File: src/rtl/arbiter_types.sv
// Shared arbiter definitions, reused by the single-word and cache-line arbiters.
// Ports: none (package).
package arbiter_types;

  typedef enum logic [1:0] {
    IDLE    = 2'd0,
    SERVE_I = 2'd1,
    SERVE_D = 2'd2
  } arb_state_t;

  // Width of a counter that must hold 0..limit; never narrower than 1 bit.
  function automatic int starve_cnt_width(input int limit);
    return (limit < 1) ? 1 : $clog2(limit + 1);
  endfunction

endpackage

File: src/rtl/rv32i_types.sv
// Core-wide RV32I type definitions shared across the CPU memory path.
// Ports: none (package).
package rv32i_types;

  typedef logic [31:0] rv32i_word;

endpackage

File: src/rtl/mem_arbiter.sv
// Purpose : shares one word-wide memory port between fetch (read-only) and data (read/write).
// Latency : request seen in IDLE at cycle N drives mem_* from cycle N+1; resp is same-cycle combinational.
// Backpres: requesters hold their request until resp; one IDLE bubble separates transactions.
//
// Ports:
//   clk, rst                          clock, synchronous active-high reset
//   i_read/i_address -> i_rdata/i_resp     fetch requester side
//   d_read/d_write/d_byte_enable/d_address/d_wdata -> d_rdata/d_resp   data requester side
//   mem_read/mem_write/mem_byte_enable/mem_address/mem_wdata <- mem_rdata/mem_resp   memory side
module mem_arbiter
  import rv32i_types::*;
  import arbiter_types::*;
#(
  parameter int STARVE_LIMIT = 4
) (
  input  logic        clk,
  input  logic        rst,
  input  logic        i_read,
  input  logic [31:0] i_address,
  output logic [31:0] i_rdata,
  output logic        i_resp,
  input  logic        d_read,
  input  logic        d_write,
  input  logic [3:0]  d_byte_enable,
  input  logic [31:0] d_address,
  input  logic [31:0] d_wdata,
  output logic [31:0] d_rdata,
  output logic        d_resp,
  output logic        mem_read,
  output logic        mem_write,
  output logic [3:0]  mem_byte_enable,
  output logic [31:0] mem_address,
  output logic [31:0] mem_wdata,
  input  logic [31:0] mem_rdata,
  input  logic        mem_resp
);

  localparam int CW = starve_cnt_width(STARVE_LIMIT);
  localparam logic [CW-1:0] LIMIT_C = CW'(STARVE_LIMIT);

  arb_state_t  state_q, state_d;
  logic [CW-1:0] starve_q, starve_d;
  logic        rd_q, rd_d;
  logic        wr_q, wr_d;
  logic [3:0]  be_q, be_d;
  rv32i_word   addr_q, addr_d;
  rv32i_word   wdata_q, wdata_d;

  logic d_req;
  logic fetch_starved;
  logic busy;

  assign d_req = d_read | d_write;
  // A waiting fetch that has already watched STARVE_LIMIT data grants wins the
  // next decision. With STARVE_LIMIT=0 this makes fetch strictly first.
  assign fetch_starved = i_read && (starve_q == LIMIT_C);

  always_comb begin
    state_d  = state_q;
    starve_d = starve_q;
    rd_d     = rd_q;
    wr_d     = wr_q;
    be_d     = be_q;
    addr_d   = addr_q;
    wdata_d  = wdata_q;
    case (state_q)
      IDLE: begin
        if (d_req && !fetch_starved) begin
          state_d = SERVE_D;
          // Read+write together is illegal; the write wins so the strobes stay exclusive.
          rd_d    = ~d_write;
          wr_d    = d_write;
          be_d    = d_byte_enable;
          addr_d  = d_address;
          wdata_d = d_wdata;
          if (i_read && (starve_q != LIMIT_C)) begin
            starve_d = starve_q + CW'(1);
          end
        end else if (i_read) begin
          state_d  = SERVE_I;
          rd_d     = 1'b1;
          wr_d     = 1'b0;
          be_d     = 4'hF;
          addr_d   = i_address;
          wdata_d  = '0;
          starve_d = '0;
        end
      end
      SERVE_I, SERVE_D: begin
        // Always drop back to IDLE: the bubble lets the requester retire its
        // request before the next decision.
        if (mem_resp) begin
          state_d = IDLE;
        end
      end
      default: state_d = IDLE;
    endcase
  end

  always_ff @(posedge clk) begin
    if (rst) begin
      state_q  <= IDLE;
      starve_q <= '0;
      rd_q     <= 1'b0;
      wr_q     <= 1'b0;
      be_q     <= '0;
      addr_q   <= '0;
      wdata_q  <= '0;
    end else begin
      state_q  <= state_d;
      starve_q <= starve_d;
      rd_q     <= rd_d;
      wr_q     <= wr_d;
      be_q     <= be_d;
      addr_q   <= addr_d;
      wdata_q  <= wdata_d;
    end
  end

  // Memory side comes only from the latched request, gated off in IDLE, so it
  // cannot follow a requester that changes its mind mid-transaction.
  assign busy            = (state_q != IDLE);
  assign mem_read        = busy & rd_q;
  assign mem_write       = busy & wr_q;
  assign mem_byte_enable = busy ? be_q : 4'h0;
  assign mem_address     = busy ? addr_q : '0;
  assign mem_wdata       = busy ? wdata_q : '0;

  // A resp arriving in IDLE (e.g. left over from before a reset) routes nowhere.
  assign i_resp  = (state_q == SERVE_I) & mem_resp;
  assign d_resp  = (state_q == SERVE_D) & mem_resp;
  assign i_rdata = mem_rdata;
  assign d_rdata = mem_rdata;

  always_ff @(posedge clk) begin
    if (!rst) begin
      a_no_read_write: assert (!(state_q == IDLE && d_read && d_write))
        else $warning("mem_arbiter: d_read and d_write both set at grant, served as write");
    end
  end

endmodule

File: config.mk
export PLATFORM = ihp-sg13g2
export DESIGN_NAME = mem_arbiter
export DESIGN_NICKNAME = d
export VERILOG_FILES = /design/src/rtl/arbiter_types.sv /design/src/rtl/rv32i_types.sv /design/src/rtl/mem_arbiter.sv
export SDC_FILE = /design/constraint.sdc
export NUM_CORES = 1
export LEC_CHECK = 0
export BUFFER_PORTS_ARGS = -buffer_cell sg13g2_buf_2
export CAP_MARGIN = 15
export CELL_PAD_IN_SITES_DETAIL_PLACEMENT = 1
export CELL_PAD_IN_SITES_GLOBAL_PLACEMENT = 2
export CORE_MARGIN = 20
export CORE_UTILIZATION = 28
export CTS_BUF_LIST = sg13g2_buf_16
export DETAILED_ROUTE_END_ITERATION = 7
export HOLD_SLACK_MARGIN = 0.02
export PLACE_DENSITY_LB_ADDON = 0.1
export SLEW_MARGIN = 20
export SYNTH_ARGS = -nofsm -noshare
export SYNTH_HDL_FRONTEND = slang
export SYNTH_SLANG_ARGS = --single-unit
File: constraint.sdc
create_clock -name clk -period 2.4 [get_ports clk]
set_clock_uncertainty 0.15 [all_clocks]
set_input_delay 0.48 -clock clk [delete_from_list [all_inputs] [get_ports clk]]
set_output_delay 0.48 -clock clk [all_outputs]
set_load 0.1 [all_outputs]
==> flow_summary_export.csv, run 1 <==
group,metric,value,unit
final_layout,synthToLayoutAreaGrowth,33.3,%
cts,cts_root_buf,"buf_16",
cts,clockBufferDepth,2,
cts,cts_buffers,17,
pwr,finalPower,3.90,mW
timing,period_share,0.825,
die,initial_utilization,0.288,
cts,cts_tree,"done",
die,die_height,203,um
min_path,whs_path_depth,1,
cts,clock-sinks,75,
final_layout,layout-drive-gt1-share,0.280,
min_path,min_from,"state_q[1]",
setup_path,cp-end-kind,"output port",
die,die_x,203,um
timing,period_needed,1.98,ns
run_status,violations,"max-fanout violations",
min_path,min_path_type,"reg2reg",
pwr,p_per_area,394,nW/um2
synth,yosysSeqAreaShare,0.495,
setup_path,crit_type,"reg2out",
placed_design,pre_cts_ws,0.516,ns
detailed_routing,drcViolationCount,0,
cts,cts_resized,0,
final_layout,final_common_cell,"buf_2",
synth,ys_types,27,
setup_path,path_max_fanout,8,
setup_path,r2r_slack,0.67,ns
final_layout,nNetsFinal,861,
grt,track_usage,0.0678,
synth,synth_ff_type,"dfrbpq_1",
timing,drv_fanout,1,
die,die_area,41100,um2
timing,fmax,505,MHz
timing,finalWorstSetupSlack,0.420,ns
detailed_routing,viasPerCell,5.25,
timing,max_slew_margin,0.809,
placed_design,dpl_cell_area,9100,um2
detailed_routing,drt-initial-drc-count,147,
cts,postCtsSetupBuffers,0,
timing,final-max-slew-violation-count,0,
setup_path,worstPathRequired,1.77,ns
die,nWellTaps,0,
pwr,peakVddDrop,4.30,mV
die,pin_count,274,
synth,yosys_warnings,1,
cts,cts_max_level,4,
detailed_routing,vias,3813,
setup_path,r2r-start,"state_q[0]",
detailed_routing,drtPass1Iterations,4,
timing,tns,0,ns
grt,antenna_found_initial,0,
timing,tightestPinTransition,0.479,ns
detailed_routing,wl_per_cell,28.9,um
pwr,leakagePower,980,nW
run_status,outcome,"finished, violations left",
synth,netlist_instances,495,
grt,grt_first_pass_wirelength,31000,um
cts,hold_buffers,0,
cts,path_clk_slew,0.02,ns
grt,grt-ovfl-total,0,
synth,syn_area,7420,um2
die,coreArea,25800,um2
min_path,holdPathEnd,"state_q[0]",
synth,synth-seq-cells,75,
setup_path,rr_endpoint,"wdata_q[17]",
timing,rsz0062_at_grt,"no",
cts,insertion_delay,0.22,ns
setup_path,cp.arrival,1.35,ns
placed_design,port_buffers,177,
setup_path,cp-startpoint,"state_q[0]",
grt,grt_max_degree,17,
detailed_routing,wirelength,21000,um
final_layout,layout_common_cells,"buf_2, dfrbpq_1, tiehi",
timing,finalHoldViolations,0,
grt,first_global_vias,4364,
synth,syn_area_per_cell,15.0,um2
job,drv_cap,0,
die,row_count,42,
setup_path,startpoint_type,"flip-flop",
detailed_routing,antenna_left,0,
timing,setup_viol,0,
setup_path,r2r_cells,7,
final_layout,fin_area,9900,um2
placed_design,gp_congestion,0.570,
final_layout,antenna_cells,0,
placed_design,dp_hpwl,17300,um
==> power by group <==
part / internal, mW / total [mW] / switching (mW)
registers: 1.82 / 1.85 / 0.0250
clock network: 1.03 / 1.46 / 0.434
logic: 0.169 / 0.592 / 0.423
total: 3.02 / 3.90 / 0.883
==> how the worst max path moves through the flow <==
stage,end,cells after the start
finish,mem_wdata[2],5
global placement,wdata_q[16],7
detailed placement,addr_q[12],7
global route,mem_address[28],5
floorplan,d_resp,2
CTS,mem_address[28],5
==> sequential cells by signal, summed over array words and instances, names as in the netlist <==
name,count
addr_q,32
wdata_q,32
be_q,4
starve_q,3
state_q,2
rd_q,1
wr_q,1
==> synth_stat cells, types with 2 or more instances <==
| cell type | n | area [um2] |
|---|---|---|
| dfrbpq_1 | 75 | 3670 |
| nand2b_1 | 2 | 18.1 |
| nor3_1 | 3 | 27.2 |
| buf_2 | 10 | 90.7 |
| a22oi_1 | 34 | 369 |
| nand2_1 | 36 | 261 |
| o21ai_1 | 3 | 27.2 |
| a221oi_1 | 38 | 552 |
| or2_1 | 2 | 18.1 |
| buf_8 | 8 | 189 |
| and2_1 | 33 | 299 |
| buf_4 | 4 | 58.1 |
| nor2_1 | 73 | 530 |
| or3_1 | 2 | 25.4 |
| nor2b_2 | 2 | 25.4 |
| a21oi_1 | 35 | 318 |
| buf_1 | 81 | 588 |
| inv_1 | 45 | 245 |
==> critical path: stages (launching register included) <==
cell      delay (ns)
dfrbpq_1        0.24
or2_1           0.21
buf_1           0.17
buf_1           0.17
and2_1          0.13
buf_2           0.22
==> logic make-up (layout without fill, tap and decap cells) <==
kind of cell | after synthesis | after routing | share of synthesized area
buffers and inverters | 148 | 305 | 0.158
DFF | 75 | 75 | 0.495
other | 1 | 75 | 0.000978
AOI/OAI and AO/OA | 112 | 112 | 0.174
muxes | 1 | 1 | 0.00244
and+or+nand+nor | 158 | 158 | 0.170
==> metrics by stage <==
step | cells | hold WS [ns] | utilization
2_1_floorplan | 569 | 0.123 | -
6_report | 726 | 0.152 | 0.384
5_1_grt | 726 | 0.171 | 0.384
4_1_cts | 726 | 0.159 | 0.384
3_3_place_gp | 704 | 0.137 | 0.353
3_5_place_dp | 704 | 0.149 | 0.353
==> final cells by class <==
class | instances | area [um2]
Timing Repair Buffer | 238 | 2060
Fill cell | 1888 | 15900
Sequential cell | 75 | 3670
Tie cell | 75 | 544
Clock buffer | 17 | 771
Multi-Input combinational cell | 271 | 2570
Inverter | 45 | 245
Clock inverter | 5 | 27.2
==> per-layer routing <==
layer / part of all wire / track usage / vias to the layer above / routed length, um
Metal3: 0.45 / 0.108 / 46 / 9420
Metal4: 0.016 / 0.00278 / 0 / 334
Metal5: 0 / 0 / - / 0
Metal1: - / - / 2038 / -
Metal2: 0.54 / 0.167 / 1729 / 11200
Note: power is estimated with default switching activity, not from simulation.
==> run 2: changes to the inputs <==
--- a/config.mk
+++ b/config.mk
@@ -5,12 +5,13 @@
 export SDC_FILE = /design/constraint.sdc
 export NUM_CORES = 1
 export LEC_CHECK = 0
+export ABC_AREA = 1
 export BUFFER_PORTS_ARGS = -buffer_cell sg13g2_buf_2
 export CAP_MARGIN = 15
 export CELL_PAD_IN_SITES_DETAIL_PLACEMENT = 1
 export CELL_PAD_IN_SITES_GLOBAL_PLACEMENT = 2
 export CORE_MARGIN = 20
-export CORE_UTILIZATION = 28
+export CORE_UTILIZATION = 24
 export CTS_BUF_LIST = sg13g2_buf_16
 export DETAILED_ROUTE_END_ITERATION = 7
 export HOLD_SLACK_MARGIN = 0.02
==> constraint.sdc (replaced) <==
create_clock -name clk -period 1.7 [get_ports clk]
set_clock_uncertainty 0.15 [all_clocks]
set_input_delay 0.34 -clock clk [delete_from_list [all_inputs] [get_ports clk]]
set_output_delay 0.34 -clock clk [all_outputs]
set_load 0.1 [all_outputs]
==> run 2 against run 1 <==
  * The run still ends with max-fanout violations unresolved
  * Hold slack got worse by 0.011 ns
  * Critical path depth increased by 1
  * Via count increased by 16%
  * Sequential cell count unchanged
  * Clock-buffer cell count unchanged
  * Utilization decreased by 1.9 points
  * First-iteration DRC count decreased by 28%
  * Setup slack got worse by 0.35 ns
  * Non-clock buffer count increased by 13
  * Critical endpoint is now mem_wdata[19]
  * Largest power group unchanged
==> flow_summary_export.csv, run 2 <==
group,metric,value,unit
run_status,outcome,"finished, violations left",
run_status,violations,"max-fanout violations",
synth,synth_top_area_share,0.439,
timing,final-max-slew-violation-count,0,
setup_path,max_stage_delay,0.22,ns
placed_design,dp.cells,879,
synth,yosysTopAreaCell,"dfrbpq_1",
cts,cts_max_level,4,
grt,grt_max_degree,17,
cts,path_clk_slew,0.02,ns
setup_path,startpoint_type,"flip-flop",
synth,syn_area,8380,um2
cts,clockBufferDepth,2,
synth,syn_area_per_cell,12.6,um2
die,initial_utilization,0.248,
grt,antenna_found_initial,0,
setup_path,critPathTopFamily,"buffers and inverters",
final_layout,final_common_cell,"buf_2",
detailed_routing,vias,4413,
synth,synth_ff_type,"dfrbpq_1",
placed_design,pre_cts_ws,0.106,ns
grt,grt_first_pass_wirelength,36300,um
timing,rsz0062_at_grt,"yes",
timing,finalWorstSetupSlack,0.0729,ns
timing,period_needed,1.63,ns
min_path,min_path_type,"reg2reg",
timing,setup_viol,0,
setup_path,worstPathRequired,1.21,ns
pwr,pwr-share-comb,0.200,
pwr,peakVddDrop,8.89,mV
detailed_routing,drcViolationCount,0,
synth,ys_types,23,
synth,yosysSeqAreaShare,0.439,
timing,period_share,0.957,
die,row_count,48,
placed_design,port_buffers,177,
synth,yosysMostFrequentCell,"nand2_1",
placed_design,gp_congestion,0.554,
pwr,p_int,4.48,mW
setup_path,path_max_fanout,8,
setup_path,path_common_cell,"buf_2",
synth,synth-seq-cells,75,
die,die_height,227,um
die,nWellTaps,0,
setup_path,worstPathCellList,"nor2_2 > buf_2 > buf_4 > buf_2 > nor2b_1 > buf_16",
cts,clock-sinks,75,
pwr,p_per_area,476,nW/um2
synth,yosys_warnings,1,
final_layout,layout-drive-gt1-share,0.270,
timing,fmax,615,MHz
cts,cts_root_buf,"buf_16",
setup_path,cp.arrival,1.14,ns
final_layout,nNetsFinal,1039,
die,die_x,227,um
setup_path,crit_slowest_cell,"dfrbpq_2",
detailed_routing,viasPerCell,4.88,
pwr,leakagePower,1360,nW
die,pin_count,274,
die,coreArea,33800,um2
die,die_area,51400,um2
pwr,power_switching,1.39,mW
detailed_routing,drtPass1Iterations,4,
detailed_routing,wl_per_cell,26.4,um
final_layout,layout_common_cells,"buf_2, nand2_1, nor2_1",
pwr,power_switching_share,0.237,
timing,max_slew_margin,0.909,
pwr,power_frac_seq,0.448,
grt,first_global_vias,5173,
synth,netlist_top_cells_area,"dfrbpq_1, nand2_1, nor2_1",
synth,netlist_instances,666,
synth,synth_common_cells,"nand2_1, nor2_1, buf_1",
final_layout,n_fill_cell,2498,
cts,insertion_delay,0.22,ns
grt,track_usage,0.0630,
detailed_routing,wirelength,23900,um
detailed_routing,drt-initial-drc-count,106,
final_layout,top_regs,"addr_q (32), wdata_q (32), be_q (4)",
job,drv_cap,0,
timing,tightestPinTransition,0.229,ns
grt,grt-ovfl-total,0,
placed_design,dp_hpwl,19900,um
timing,finalHoldViolations,0,
timing,drv_fanout,1,
final_layout,antenna_cells,0,
cts,cts_tree,"done",
final_layout,synthToLayoutAreaGrowth,47.3,%
final_layout,stdcell_count,904,
setup_path,crit_type,"reg2out",
cts,cts_buffers,17,
pwr,clock_power_share,0.353,
detailed_routing,antenna_left,0,
setup_path,crit_buf_inv,4,
setup_path,cp-end-kind,"output port",
[run 2: cell types whose count changed after synthesis, sizes merged, moves of 34 or more]
cell	delta
a221oi	-38
a22oi	-34
nand2	+73
nand3	+66
o21ai	+34
[run 2: final cells by class]
| type | count | area (um2) | area share |
|---|---|---|---|
| flip-flops and latches | 75 | 3680 | 0.298 |
| repair buffers | 251 | 3510 | 0.285 |
| multi-input cells | 406 | 3390 | 0.275 |
| clock buffers | 17 | 771 | 0.0625 |
| tie cells | 75 | 544 | 0.0441 |
| inverters | 75 | 419 | 0.0340 |
| clock inverters | 5 | 27.2 | 0.00221 |
[run 2: through the flow]
step / util / hold slack (ns) / power, mW / TNS [ns] / instance area (um2)
after floorplan: - / 0.119 / 3.66 / -0.182 / 8910
after global placement: 0.335 / 0.136 / 3.78 / 0 / 11300
after detailed placement: 0.335 / 0.140 / 3.80 / 0 / 11300
after CTS: 0.363 / 0.124 / 5.94 / -0.0728 / 12300
after global routing: 0.365 / 0.132 / 6.12 / -0.0849 / 12300
final: 0.365 / 0.141 / 5.88 / 0 / 12300
[run 2: worst reg2reg max path: stages, from the launching register on]
cell and delay (ns):
dfrbpq_2 0.21, nor2_2 0.10, buf_2 0.11, buf_1 0.07, nand3_1 0.17, buf_8 0.14, buf_4 0.10, buf_2 0.12
nand3_1 0.05, nand2_1 0.06, nor2_1 0.07
[run 2: power groups by stage]
stage	Sequential, mW	Clock [mW]	Combinational, mW
after floorplan	2.63	0	1.03
after global placement	2.64	0	1.14
after detailed placement	2.65	0	1.15
after CTS	2.63	2.12	1.19
after global routing	2.64	2.20	1.29
final	2.63	2.07	1.17
[run 2: timing repair]
item                       in CTS  in global routing
setup buffers                   3                  0
pin swaps                       1                  0
hold buffers                    0                  0
setup endpoints to repair      47                 40
resized for setup              32                 13
[run 2: logic make-up (layout without fill, tap and decap cells)]
kind of cell    count (synthesis)  after routing  share of synthesized area
xor+xnor                        2              2                    0.00347
simple gates                  327            327                      0.311
other cells                     1             75                   0.000866
buf+inv                       184            348                      0.163
flops                          75             75                      0.439
compound gates                 77             77                     0.0834
[run 2: path summary, 6_finish.rpt]
kind | start | to | slack, ns | cells past startpoint
worst max-delay path | state_q[0] | mem_wdata[19] | 0.07 | 6
worst max register to register | state_q[0] | addr_q[7] | 0.22 | 10
worst min-delay path | be_q[1] | be_q[1] | 0.14 | 2
worst min register to register | be_q[1] | be_q[1] | 0.14 | 2
[run 2: per-layer routing]
layer	vias to the layer above	wire [um]	GRT usage
Metal1	2446	-	-
Metal2	1931	12900	0.157
Metal3	36	10700	0.100
Metal4	0	200	0.00128
Metal5	-	0	0
